--- src/rtl/gpio_pkg.sv ---
// Shared constants for the APB GPIO bank: register map, FSM encoding, default ID.
package gpio_pkg;

  localparam logic [2:0] ADDR_DATA_OUT   = 3'd0;
  localparam logic [2:0] ADDR_DIR        = 3'd1;
  localparam logic [2:0] ADDR_DATA_IN    = 3'd2;
  localparam logic [2:0] ADDR_IRQ_EN     = 3'd3;
  localparam logic [2:0] ADDR_IRQ_STATUS = 3'd4;
  localparam logic [2:0] ADDR_EDGE_SEL   = 3'd5;
  localparam logic [2:0] ADDR_TOGGLE     = 3'd6;
  localparam logic [2:0] ADDR_ID         = 3'd7;

  localparam logic [1:0] ST_IDLE   = 2'd0;
  localparam logic [1:0] ST_SETUP  = 2'd1;
  localparam logic [1:0] ST_ACCESS = 2'd2;

  localparam logic [7:0] GPIO_ID_DEFAULT = 8'hA5;

endpackage

--- src/rtl/apb_gpio_bank_if.sv ---
// APB bus between the SPI-to-APB bridge (master) and the GPIO banks (slave).
interface apb_gpio_bank_if #(
  parameter int BANK_NUM    = 2,
  parameter int PDATA_WIDTH = 8,
  parameter int PADDR_WIDTH = 3
);
  logic [BANK_NUM-1:0]    g_psel;
  logic                   g_penable;
  logic                   g_pwrite;
  logic [PADDR_WIDTH-1:0] g_paddr;
  logic [PDATA_WIDTH-1:0] g_pwdata;
  logic [PDATA_WIDTH-1:0] g_prdata;
  logic                   g_pready;

  modport master (
    output g_psel, g_penable, g_pwrite, g_paddr, g_pwdata,
    input  g_prdata, g_pready
  );

  modport slave (
    input  g_psel, g_penable, g_pwrite, g_paddr, g_pwdata,
    output g_prdata, g_pready
  );
endinterface

--- src/rtl/gpio_in_sync.sv ---
// Two-flop synchronizer for asynchronous pins plus a third flop so that
// rise/fall can be decoded from the already-synchronized value.
module gpio_in_sync #(
  parameter int WIDTH = 8
) (
  input  logic             clk,
  input  logic             rst,
  input  logic [WIDTH-1:0] d,
  output logic [WIDTH-1:0] q,
  output logic [WIDTH-1:0] rise,
  output logic [WIDTH-1:0] fall
);
  logic [WIDTH-1:0] s1, s2, s3;

  always_ff @(posedge clk) begin
    if (rst) begin
      s1 <= '0;
      s2 <= '0;
      s3 <= '0;
    end else begin
      s1 <= d;
      s2 <= s1;
      s3 <= s2;
    end
  end

  assign q    = s2;
  assign rise = s2 & ~s3;
  assign fall = ~s2 & s3;
endmodule

--- src/rtl/apb_gpio_bank.sv ---
// APB register bank for one 8-bit GPIO port: output/direction registers,
// synchronized inputs, per-pin edge interrupts with W1C status.
//
// state  | meaning
// IDLE   | no transfer addressed to this bank
// SETUP  | select seen, waiting for penable (wait state)
// ACCESS | pready high; write/read was performed on the entry edge
module apb_gpio_bank
  import gpio_pkg::*;
#(
  parameter int                     BANK_ID     = 0,
  parameter int                     BANK_NUM    = 2,
  parameter int                     PDATA_WIDTH = 8,
  parameter int                     PADDR_WIDTH = 3,
  parameter logic [PDATA_WIDTH-1:0] ID_VALUE    = GPIO_ID_DEFAULT
) (
  input  logic                   g_pclk,
  input  logic                   g_preset,
  apb_gpio_bank_if.slave         apb,
  input  logic [PDATA_WIDTH-1:0] gpio_in,
  output logic [PDATA_WIDTH-1:0] gpio_out,
  output logic [PDATA_WIDTH-1:0] gpio_oe,
  output logic                   irq
);

  logic [1:0]             state, state_nxt;
  logic [PDATA_WIDTH-1:0] data_out, dir, irq_en, irq_status, edge_sel;
  logic [PDATA_WIDTH-1:0] prdata, rd_mux, w1c_mask, edge_evt;
  logic [PDATA_WIDTH-1:0] data_in, pin_rise, pin_fall;
  logic                   irq_q, sel, do_access, do_write;

  gpio_in_sync #(.WIDTH(PDATA_WIDTH)) u_sync (
    .clk  (g_pclk),
    .rst  (g_preset),
    .d    (gpio_in),
    .q    (data_in),
    .rise (pin_rise),
    .fall (pin_fall)
  );

  assign sel       = apb.g_psel[BANK_ID];
  assign do_access = (state == ST_SETUP) && sel && apb.g_penable;
  assign do_write  = do_access && apb.g_pwrite;

  always_comb begin
    state_nxt = ST_IDLE;
    case (state)
      ST_IDLE:   state_nxt = (sel && !apb.g_penable) ? ST_SETUP : ST_IDLE;
      ST_SETUP: begin
        if (!sel)                 state_nxt = ST_IDLE;
        else if (apb.g_penable)   state_nxt = ST_ACCESS;
        else                      state_nxt = ST_SETUP;
      end
      ST_ACCESS: state_nxt = (sel && !apb.g_penable) ? ST_SETUP : ST_IDLE;
      default:   state_nxt = ST_IDLE;
    endcase
  end

  always_comb begin
    rd_mux = '0;
    case (apb.g_paddr)
      ADDR_DATA_OUT:   rd_mux = data_out;
      ADDR_DIR:        rd_mux = dir;
      ADDR_DATA_IN:    rd_mux = data_in;
      ADDR_IRQ_EN:     rd_mux = irq_en;
      ADDR_IRQ_STATUS: rd_mux = irq_status;
      ADDR_EDGE_SEL:   rd_mux = edge_sel;
      ADDR_TOGGLE:     rd_mux = '0;
      ADDR_ID:         rd_mux = ID_VALUE;
      default:         rd_mux = '0;
    endcase
  end

  // A new edge event on a bit wins over a same-cycle W1C clear of that bit.
  assign w1c_mask = (do_write && apb.g_paddr == ADDR_IRQ_STATUS) ? apb.g_pwdata : '0;
  assign edge_evt = (edge_sel & pin_rise) | (~edge_sel & pin_fall);

  always_ff @(posedge g_pclk) begin
    if (g_preset) begin
      state      <= ST_IDLE;
      data_out   <= '0;
      dir        <= '0;
      irq_en     <= '0;
      irq_status <= '0;
      edge_sel   <= '0;
      prdata     <= '0;
      irq_q      <= 1'b0;
    end else begin
      state      <= state_nxt;
      irq_status <= (irq_status & ~w1c_mask) | edge_evt;
      irq_q      <= |(irq_status & irq_en);
      if (do_write) begin
        case (apb.g_paddr)
          ADDR_DATA_OUT: data_out <= apb.g_pwdata;
          ADDR_DIR:      dir      <= apb.g_pwdata;
          ADDR_IRQ_EN:   irq_en   <= apb.g_pwdata;
          ADDR_EDGE_SEL: edge_sel <= apb.g_pwdata;
          ADDR_TOGGLE:   data_out <= data_out ^ apb.g_pwdata;
          default: ;
        endcase
      end else if (do_access) begin
        prdata <= rd_mux;
      end
    end
  end

  assign apb.g_pready = (state == ST_ACCESS);
  assign apb.g_prdata = prdata;
  assign gpio_out     = data_out;
  assign gpio_oe      = dir;
  assign irq          = irq_q;

endmodule

--- src/flat_wrapper.sv ---
// flat-port wrapper written by rule: the top's interface ports become plain ports
module apb_gpio_bank_flat import gpio_pkg::*;
#(
  parameter int                     BANK_ID     = 0,
  parameter int                     BANK_NUM    = 2,
  parameter int                     PDATA_WIDTH = 8,
  parameter int                     PADDR_WIDTH = 3,
  parameter logic [PDATA_WIDTH-1:0] ID_VALUE    = GPIO_ID_DEFAULT
)
  (g_pclk, g_preset, gpio_in, gpio_out, gpio_oe, irq, apb_g_psel, apb_g_penable, apb_g_pwrite, apb_g_paddr, apb_g_pwdata, apb_g_prdata, apb_g_pready);
  apb_gpio_bank_if #(.BANK_NUM(BANK_NUM), .PDATA_WIDTH(PDATA_WIDTH), .PADDR_WIDTH(PADDR_WIDTH)) apb_i ();
  input  logic g_pclk;
  input  logic g_preset;
  input  logic [PDATA_WIDTH-1:0] gpio_in;
  output logic [PDATA_WIDTH-1:0] gpio_out;
  output logic [PDATA_WIDTH-1:0] gpio_oe;
  output logic irq;
  input wire logic [$bits(apb_i.g_psel)-1:0] apb_g_psel;
  input wire logic [$bits(apb_i.g_penable)-1:0] apb_g_penable;
  input wire logic [$bits(apb_i.g_pwrite)-1:0] apb_g_pwrite;
  input wire logic [$bits(apb_i.g_paddr)-1:0] apb_g_paddr;
  input wire logic [$bits(apb_i.g_pwdata)-1:0] apb_g_pwdata;
  output wire logic [$bits(apb_i.g_prdata)-1:0] apb_g_prdata;
  output wire logic [$bits(apb_i.g_pready)-1:0] apb_g_pready;
  assign apb_i.g_psel = apb_g_psel;
  assign apb_i.g_penable = apb_g_penable;
  assign apb_i.g_pwrite = apb_g_pwrite;
  assign apb_i.g_paddr = apb_g_paddr;
  assign apb_i.g_pwdata = apb_g_pwdata;
  assign apb_g_prdata = apb_i.g_prdata;
  assign apb_g_pready = apb_i.g_pready;
  apb_gpio_bank #(.BANK_ID(BANK_ID), .BANK_NUM(BANK_NUM), .PDATA_WIDTH(PDATA_WIDTH), .PADDR_WIDTH(PADDR_WIDTH), .ID_VALUE(ID_VALUE)) u_core (.g_pclk(g_pclk), .g_preset(g_preset), .apb(apb_i), .gpio_in(gpio_in), .gpio_out(gpio_out), .gpio_oe(gpio_oe), .irq(irq));
endmodule
--- config.mk ---
export PLATFORM = ihp-sg13g2
export DESIGN_NAME = apb_gpio_bank_flat
export DESIGN_NICKNAME = d
export VERILOG_FILES = /design/src/rtl/gpio_pkg.sv /design/src/rtl/apb_gpio_bank_if.sv /design/src/rtl/gpio_in_sync.sv /design/src/rtl/apb_gpio_bank.sv /design/src/flat_wrapper.sv
export SDC_FILE = /design/constraint.sdc
export NUM_CORES = 1
export LEC_CHECK = 0
export BUFFER_PORTS_ARGS = -buffer_cell sg13g2_buf_2
export CAP_MARGIN = 20
export CORE_MARGIN = 22
export CORE_UTILIZATION = 28
export DETAILED_ROUTE_END_ITERATION = 10
export PLACE_DENSITY = 0.53
export RECOVER_POWER = 100
export SKIP_CTS_REPAIR_TIMING = 1
export SYNTH_ARGS = -nofsm -noshare
export SYNTH_HDL_FRONTEND = slang
export SYNTH_SLANG_ARGS = --single-unit
--- constraint.sdc ---
create_clock -name g_pclk -period 1.35 [get_ports g_pclk]
set_input_delay 0.135 -clock g_pclk [delete_from_list [all_inputs] [get_ports g_pclk]]
set_output_delay 0.135 -clock g_pclk [all_outputs]
set_load 0.01 [all_outputs]
==> flow_metrics.env, run 1 <==
export IMPL_outcome="finished, violations left"
export IMPL_violations="fanout limit"
export IMPL_start_util_pct=28.6
export IMPL_slowest_delay_ns=0.35
export IMPL_ios=51
export IMPL_drcViolationCount=0
export IMPL_cts_inserted_buffers=17
export IMPL_ir_worst_vdd_mv=6.30
export IMPL_fmax_mhz=796
export IMPL_synthSimpleGateAreaFrac_pct=19.4
export IMPL_vias=3121
export IMPL_drv_fanout=1
export IMPL_power_internal_mw=4.98
export IMPL_worst_pin_slew_ns=0.443
export IMPL_slowest_stage="dlygate4sd3_1"
export IMPL_clock_skew_ns=0.00633
export IMPL_drtAntennaViolNets=0
export IMPL_synth_comb_area_leader="simple AND/OR/NAND/NOR gates"
export IMPL_max_cap_violations=0
export IMPL_yosys_cell_types_count=29
export IMPL_timing_setup_tns_ns=0
export IMPL_whs_ns=0.0306
export IMPL_synthesis_instances=382
export IMPL_yosysSeqAreaShare_pct=52.5
export IMPL_critPathRequiredTime_ns=1.52
export IMPL_path_max_fanout=8
export IMPL_dpl_instance_area_um2=8110
export IMPL_hold_violations=0
export IMPL_dp_final_hpwl_um=11500
export IMPL_clock_sinks=75
export IMPL_yosys_area_top_type="dfrbpq_1"
export IMPL_vias_per_cell=5.64
export IMPL_cts_tree="built"
export IMPL_path_common_cell="buf_2"
export IMPL_fin_ws_ns=0.0936
export IMPL_cts_htree_levels=4
export IMPL_synth_area_mux_share_pct=12.0
export IMPL_min_period_ns=1.26
export IMPL_synth_xor_area_share_pct=0.207
export IMPL_die_h_um=202
export IMPL_power_density_nw_per_um2=658
export IMPL_synth_compound_area_share_pct=12.2
export IMPL_start_kind="input pin"
export IMPL_insertion_delay_ns=0.30
export IMPL_cts_root_buf="buf_8"
export IMPL_nWellTaps=0
export IMPL_crit_arrival_ns=1.43
export IMPL_ys_ff_latch=75
export IMPL_clkPwrFrac_pct=42.9
export IMPL_setup_viol=0
export IMPL_power_switching_mw=0.924
export IMPL_drt_first_iter_violations=140
export IMPL_gp_congestion=0.501
export IMPL_grt_usage_pct=4.86
export IMPL_drv_slew=0
export IMPL_avgRoutedWirePerCell_um=26.5
export IMPL_syn_to_final_growth_pct=28.1
export IMPL_cp_cell_sequence="dlygate4sd3_1 > buf_2 > nor2b_2 > nand4_1 > buf_2 > buf_2 > buf_1 > o21ai_1 > a21oi_1"
export IMPL_cts_buffer_depth=2
export IMPL_multi_input_area_um2=3050
export IMPL_endpoint_kind="flop"
export IMPL_rows=41
export IMPL_synthFlopType="dfrbpq_1"
export IMPL_avgSynthCellArea_um2=18.3
export IMPL_post_route_util_pct=36.7
export IMPL_post_route_period_util_pct=93.1
export IMPL_power_leakage_nw=1010
export IMPL_combPwrFrac_pct=4.7
export IMPL_clk_pin_slew_worst_paths_ns=0.03
export IMPL_regArea_um2=3670
export IMPL_grt_pass1_wl_um=22000
export IMPL_grt_pass1_vias=3170
export IMPL_dieWidth_um=202
export IMPL_switching_share_pct=15.7
export IMPL_overflow=0
export IMPL_wirelength_um=14600
export IMPL_portBuffers=49
export IMPL_synth_top_area_share_pct=52.5
export IMPL_relSlewSlack_pct=82.3
export IMPL_synth_area_leaders="dfrbpq_1 (52%), mux2_1 (10%), nor2b_1 (9.1%)"
export IMPL_grt_max_degree=17
export IMPL_fillers=1565
export IMPL_dp_slack_ns=0.139
export IMPL_core_area_um2=24500
export IMPL_first_pass_iters=4
export IMPL_rsz0062_at_grt="false"
export IMPL_synth_warnings=1
export IMPL_hp_class="in -> reg"
export IMPL_fp_dieArea_um2=40900
export IMPL_drive_gt1_share_pct=8.32
export IMPL_synth_area_um2=7000
export IMPL_nets=575
export IMPL_diodes=0
export IMPL_path_class="in -> reg"
export IMPL_p_seq_share_pct=52.4
export IMPL_antenna_found_initial=0
export IMPL_stdcell_area_um2=8970
power by group through the flow:
stage / clock network, mW / registers, mW / logic, mW
2_1_floorplan: 0 / 3.11 / 0.173
3_3_place_gp: 0 / 3.12 / 0.256
3_5_place_dp: 0 / 3.12 / 0.260
4_1_cts: 2.59 / 3.09 / 0.261
5_1_grt: 2.67 / 3.10 / 0.307
6_report: 2.53 / 3.09 / 0.277
metal layers:
layer / GRT usage [%] / routed length (um)
Metal5: 0 / 0
Metal2: 11.6 / 7530
Metal4: 0.0215 / 382
Metal3: 8.18 / 6730
Yosys cell counts (all sizes together) (2+ instances only):
cell / number
dfrbpq: 75
nor2b: 71
mux2: 40
o21ai: 25
buf: 22
a21oi: 21
and2: 18
a221oi: 16
inv: 15
a22oi: 14
nor2: 13
nand2b: 12
nand3: 8
nand3b: 5
nor3: 5
a21o: 4
mux4: 3
nand2: 3
nand4: 3
nor4: 3
or3: 2
layout make-up:
class,instances,share of cell area (%)
multi-input combinational,269,34.0
sequential,75,41.0
clock buffer,17,8.35
timing repair buffer,97,9.36
clock inverter,5,0.303
inverter,15,0.910
tie,75,6.07
worst max-delay path: cells and delay by family:
| family | cells | cell delay (ns) |
|---|---|---|
| AO/OA/AOI/OAI | 2 | 0.21 |
| buffers and inverters | 5 | 0.85 |
| AND/OR/NAND/NOR | 2 | 0.24 |
final timing paths:
| path | slack, ns | startpoint | cells after the start | endpoint |
|---|---|---|---|---|
| setup / recovery | 0.09 | apb_g_penable | 9 | u_core.irq_status[6] |
| hold / removal | 0.03 | apb_g_psel[0] | 3 | u_core.state[0] |
| setup reg to reg | 0.17 | u_core.state[1] | 5 | u_core.irq_en[1] |
| hold reg to reg | 0.26 | u_core.u_sync.s1[1] | 1 | u_core.u_sync.q[1] |
kinds of logic (layout without fill, tap and decap cells):
group	count (synthesis)	after routing
other	1	75
AO/OA/AOI/OAI	80	80
XOR/XNOR	1	1
buffers and inverters	37	134
AND/OR/NAND/NOR	145	145
flip-flops	75	75
multiplexers	43	43
stage by stage:
step                instances  power [mW]
global placement          522        3.37
detailed placement        522        3.38
finish                    553        5.90
CTS                       544        5.94
global route              553        6.08
floorplan                 456        3.29
state kept, by name, indices dropped and copies added, names as in the netlist:
signal / flops
u_core.gpio_oe: 8
u_core.gpio_out: 8
u_core.u_sync.s3: 8
u_core.irq_status: 8
u_core.u_sync.s1: 8
u_core.irq_en: 8
u_core.edge_sel: 8
u_core.state: 2
u_core.irq: 1
u_core.apb.g_prdata: 8
u_core.u_sync.q: 8
cells in the final DEF (no fill, tap or decap), drive strengths merged:
| master | Yosys | layout |
|---|---|---|
| a21oi | 21 | 21 |
| nand2b | 12 | 12 |
| o21ai | 25 | 25 |
| nor2 | 13 | 13 |
| dfrbpq | 75 | 75 |
| tiehi | 1 | 75 |
| xnor2 | 1 | 1 |
| nand2 | 3 | 3 |
| inv | 15 | 20 |
| or3 | 2 | 2 |
| nor2b | 71 | 71 |
| a22oi | 14 | 14 |
| nand4 | 3 | 3 |
| and4 | 1 | 1 |
| buf | 22 | 105 |
| and2 | 18 | 18 |
| nor3 | 5 | 5 |
| nor4 | 3 | 3 |
| a21o | 4 | 4 |
| mux4 | 3 | 3 |
| mux2 | 40 | 40 |
| dlygate4sd3 | 0 | 9 |
| a221oi | 16 | 16 |
| and3 | 1 | 1 |
| nand3b | 5 | 5 |
| nand3 | 8 | 8 |
Note: power is estimated with default switching activity, not from simulation.
==> run 2: changes to the inputs <==
Settings changed: CELL_PAD_IN_SITES_DETAIL_PLACEMENT set to 1, CELL_PAD_IN_SITES_GLOBAL_PLACEMENT set to 1, PLACE_DENSITY 0.53 to 0.6.
==> flow_metrics.env, run 2 (synthesized netlist as in run 1, its figures left out) <==
export IMPL_outcome="finished, violations left"
export IMPL_violations="fanout limit"
export IMPL_cts_buffer_depth=2
export IMPL_min_period_ns=1.21
export IMPL_whs_ns=0.0428
export IMPL_wl_metal3_um=7280
export IMPL_relSlewSlack_pct=84.7
export IMPL_route_metal4_wl_um=240
export IMPL_multi_input_area_um2=3050
export IMPL_endpoint_kind="flop"
export IMPL_max_cap_violations=0
export IMPL_vias=3134
export IMPL_hold_path_startpoint="apb_g_psel[0]"
export IMPL_r2r_cells=5
export IMPL_start_util_pct=28.6
export IMPL_reg2reg_to="u_core.irq_en[0]"
export IMPL_path_max_fanout=8
export IMPL_use_metal2_pct=13.0
export IMPL_regArea_um2=3670
export IMPL_grtUsagemetal3_pct=8.90
export IMPL_portBuffers=49
export IMPL_grt_pass1_wl_um=24500
export IMPL_hold_violations=0
export IMPL_insertion_delay_ns=0.30
export IMPL_gp_congestion=0.511
export IMPL_clock_sinks=75
export IMPL_setup_viol=0
export IMPL_clock_skew_ns=0.00647
export IMPL_diodes=0
export IMPL_rsz0062_at_grt="false"
export IMPL_drv_slew=0
export IMPL_post_route_util_pct=36.8
export IMPL_hp_class="in -> reg"
export IMPL_drcViolationCount=0
export IMPL_avgRoutedWirePerCell_um=28.7
export IMPL_fp_dieArea_um2=40900
export IMPL_wirelength_um=16000
export IMPL_crit_arrival_ns=1.39
export IMPL_clk_pin_slew_worst_paths_ns=0.03
export IMPL_min_to="u_core.state[1]"
export IMPL_critPathRequiredTime_ns=1.53
export IMPL_antenna_found_initial=0
export IMPL_dp_slack_ns=0.0657
export IMPL_overflow=0
export IMPL_fin_ws_ns=0.142
export IMPL_power_density_nw_per_um2=657
export IMPL_die_h_um=202
export IMPL_r2r_start="u_core.state[1]"
export IMPL_rrSetupSlack_ns=0.14
export IMPL_drv_fanout=1
export IMPL_gr_usage_metal4_pct=0.0645
export IMPL_vias_per_cell=5.62
export IMPL_start_kind="flop"
export IMPL_gr_max_usage_layer="Metal2"
export IMPL_nets=580
export IMPL_drive_gt1_share_pct=8.24
export IMPL_power_leakage_nw=966
export IMPL_ios=51
export IMPL_worst_pin_slew_ns=0.383
export IMPL_dp_final_hpwl_um=12600
export IMPL_cts_tree="built"
export IMPL_ir_worst_vdd_mv=12.1
export IMPL_fillers=1716
export IMPL_dieWidth_um=202
export IMPL_fmax_mhz=828
export IMPL_layout_common_cells="dfrbpq_1 (75), tiehi (75), nor2b_1 (70)"
export IMPL_core_area_um2=24500
export IMPL_timing_setup_tns_ns=0
export IMPL_grt_pass1_vias=3349
export IMPL_drtAntennaViolNets=0
export IMPL_grt_max_degree=17
export IMPL_cts_inserted_buffers=17
export IMPL_rows=41
export IMPL_nWellTaps=0
export IMPL_path_class="reg -> reg"
export IMPL_cts_htree_levels=4
export IMPL_cts_root_buf="buf_8"
export IMPL_post_route_period_util_pct=89.4
export IMPL_grt_usage_pct=5.37
export IMPL_syn_to_final_growth_pct=28.7
export IMPL_min_path_cells=2
export IMPL_first_pass_iters=4
export IMPL_metal2_length_um=8500
export IMPL_drt_first_iter_violations=158
run 2: changes by cell type in the layout (fill, tap and decap cells not counted), sizes merged:
cell / delta
buf: +4
dlygate4sd3: +1
run 2: per-layer routing:
layer,vias to the layer above,part of all wire (%)
Metal1,1690,-
Metal2,1400,53
Metal3,42,45
Metal4,2,1.5
Metal5,-,0.012
run 2: through the flow:
| stage | area (um2) | power [mW] | cells |
|---|---|---|---|
| 6_report | 9010 | 5.92 | 558 |
| 3_5_place_dp | 8130 | 3.39 | 526 |
| 3_3_place_gp | 8130 | 3.38 | 526 |
| 5_1_grt | 9010 | 6.12 | 558 |
| 2_1_floorplan | 7540 | 3.29 | 456 |
| 4_1_cts | 8910 | 5.97 | 548 |
run 2: layout make-up:
class | count | area share, %
flip-flops and latches | 75 | 40.8
multi-input cells | 269 | 33.9
repair buffers | 102 | 9.77
clock buffers | 17 | 8.32
tie cells | 75 | 6.04
inverters | 15 | 0.906
clock inverters | 5 | 0.302
run 2: report_power, final:
part           switching (mW)  internal (mW)
Combinational           0.156          0.127
Sequential             0.0269           3.07
Clock                   0.758           1.78
run 2: worst max-delay path by stage:
stage / start / endpoint / slack (ns) / depth (start not counted)
4_1_cts: u_core.state[1] / u_core.gpio_oe[5] / 0.10 / 6
3_5_place_dp: apb_g_penable / u_core.gpio_oe[5] / 0.07 / 7
2_1_floorplan: u_core.state[1] / u_core.gpio_oe[0] / 0.22 / 5
6_report: u_core.state[1] / u_core.irq_en[0] / 0.14 / 5
5_1_grt: u_core.state[1] / u_core.irq_status[2] / 0.04 / 6
3_3_place_gp: apb_g_penable / u_core.gpio_oe[0] / 0.12 / 7
run 2: worst max-delay path: stages (launching register included):
cell,delay [ns]
dfrbpq_1,0.20
nand3b_1,0.14
nor4_1,0.15
buf_1,0.29
mux2_1,0.23
and2_1,0.08
==> run 3: changes to the inputs <==
Settings changed: CORE_UTILIZATION 28 to 36, PLACE_DENSITY 0.6 to 0.73.
==> flow_metrics.env, run 3 (synthesized netlist as in run 1, its figures left out) <==
export IMPL_dp_final_hpwl_um=11900
export IMPL_path_common_cell="buf_1"
export IMPL_start_kind="flop"
export IMPL_critPathRequiredTime_ns=1.52
export IMPL_cp_cell_sequence="nor2b_2 > nand4_1 > buf_2 > buf_1 > buf_1 > buf_1 > a22oi_1 > o21ai_1"
export IMPL_cp_top_family="buffers and inverters"
export IMPL_violations="fanout limit"
export IMPL_switching_share_pct=15.8
export IMPL_endpoint_kind="flop"
export IMPL_r2r_start="u_core.state[1]"
export IMPL_max_cap_violations=0
export IMPL_crit_buf_inv=4
export IMPL_portBuffers=49
export IMPL_vias_per_cell=5.71
export IMPL_vias=3167
export IMPL_outcome="finished, violations left"
export IMPL_power_switching_mw=0.933
export IMPL_rsz0062_at_grt="false"
export IMPL_dieWidth_um=183
export IMPL_p_seq_share_pct=52.4
export IMPL_drv_slew=0
export IMPL_clkPwrFrac_pct=42.9
export IMPL_wl_metal3_um=6670
export IMPL_power_leakage_nw=622
export IMPL_crit_start="u_core.state[1]"
export IMPL_worst_pin_slew_ns=0.374
export IMPL_cts_tree="built"
export IMPL_post_route_period_util_pct=93.9
export IMPL_relSlewSlack_pct=85.1
export IMPL_fmax_mhz=789
export IMPL_rows=36
export IMPL_clock_skew_ns=0.00754
export IMPL_insertion_delay_ns=0.30
export IMPL_fp_dieArea_um2=33700
export IMPL_grt_usage_pct=6.27
export IMPL_drt_first_iter_violations=226
export IMPL_grt_pass1_vias=3331
export IMPL_dp_slack_ns=0.00857
export IMPL_crit_arrival_ns=1.44
export IMPL_metal2_length_um=8230
export IMPL_rrSetupSlack_ns=0.08
export IMPL_core_area_um2=18900
export IMPL_route_metal4_wl_um=231
export IMPL_wirelength_um=15100
export IMPL_power_density_nw_per_um2=657
export IMPL_post_route_util_pct=47.5
export IMPL_timing_setup_tns_ns=0
export IMPL_combPwrFrac_pct=4.7
export IMPL_gp_congestion=0.500
export IMPL_slowest_delay_ns=0.21
export IMPL_drtAntennaViolNets=0
export IMPL_die_h_um=183
export IMPL_overflow=0
export IMPL_cts_root_buf="buf_8"
export IMPL_slowest_stage="dfrbpq_1"
export IMPL_antenna_found_initial=0
export IMPL_dpl_instance_area_um2=8110
export IMPL_drive_gt1_share_pct=8.47
export IMPL_drv_fanout=1
export IMPL_path_class="reg -> reg"
export IMPL_ir_worst_vdd_mv=23.2
export IMPL_fin_ws_ns=0.0823
export IMPL_hp_class="in -> reg"
export IMPL_first_pass_iters=4
export IMPL_stdcell_area_um2=8990
export IMPL_power_mw=5.91
export IMPL_nets=577
export IMPL_cts_htree_levels=4
export IMPL_ios=51
export IMPL_avgRoutedWirePerCell_um=27.3
export IMPL_path_max_fanout=8
export IMPL_diodes=0
export IMPL_grt_pass1_wl_um=23500
export IMPL_power_internal_mw=4.97
export IMPL_syn_to_final_growth_pct=28.4
export IMPL_cts_buffer_depth=2
export IMPL_start_util_pct=37.0
export IMPL_drcViolationCount=0
export IMPL_hold_violations=0
export IMPL_setup_viol=0
export IMPL_hold_path_startpoint="apb_g_psel[0]"
export IMPL_min_period_ns=1.27
export IMPL_clock_sinks=75
export IMPL_cts_inserted_buffers=17
export IMPL_clk_pin_slew_worst_paths_ns=0.03
export IMPL_grt_max_degree=17
export IMPL_nWellTaps=0
export IMPL_layout_common_cells="dfrbpq_1 (75), tiehi (75), nor2b_1 (70)"
==> run 3: per-stage QoR <==
stage	instances	hold WS (ns)
2_1_floorplan	456	0.195
3_3_place_gp	522	0.248
3_5_place_dp	522	0.250
4_1_cts	544	-0.0246
5_1_grt	555	0.0107
6_report	555	0.0258
==> run 3: layout make-up <==
cell class	instances	area (um2)
repair buffers	99	849
tie cells	75	544
fillers	1279	9950
clock inverters	5	27.2
clock buffers	17	749
flip-flops and latches	75	3670
multi-input cells	269	3060
inverters	15	81.6
==> run 3: power groups by stage <==
stage | clock [mW] | sequential (mW) | combinational, mW
floorplan | 0 | 3.11 | 0.173
global placement | 0 | 3.12 | 0.250
detailed placement | 0 | 3.12 | 0.259
CTS | 2.58 | 3.10 | 0.261
global route | 2.66 | 3.10 | 0.309
finish | 2.53 | 3.10 | 0.278
==> run 3: tightest hold or removal path, delay by kind of cell <==
family	cells	cell delay [ns]
and+or+nand+nor	1	0.04
buffers and inverters	2	0.11
==> run 3: path summary, 6_finish.rpt <==
kind	depth (start not counted)	end
setup / recovery	8	u_core.gpio_out[1]
hold / removal	3	u_core.state[0]
setup reg to reg	8	u_core.gpio_out[1]
hold reg to reg	1	u_core.u_sync.q[4]
==> run 3: layer usage <==
| layer | GRT usage (%) | up-vias | part of all wire (%) |
|---|---|---|---|
| Metal2 | 16.1 | 1428 | 54 |
| Metal1 | - | 1679 | - |
| Metal3 | 9.70 | 60 | 44 |
| Metal5 | 0 | - | 0 |
| Metal4 | 0 | 0 | 1.5 |
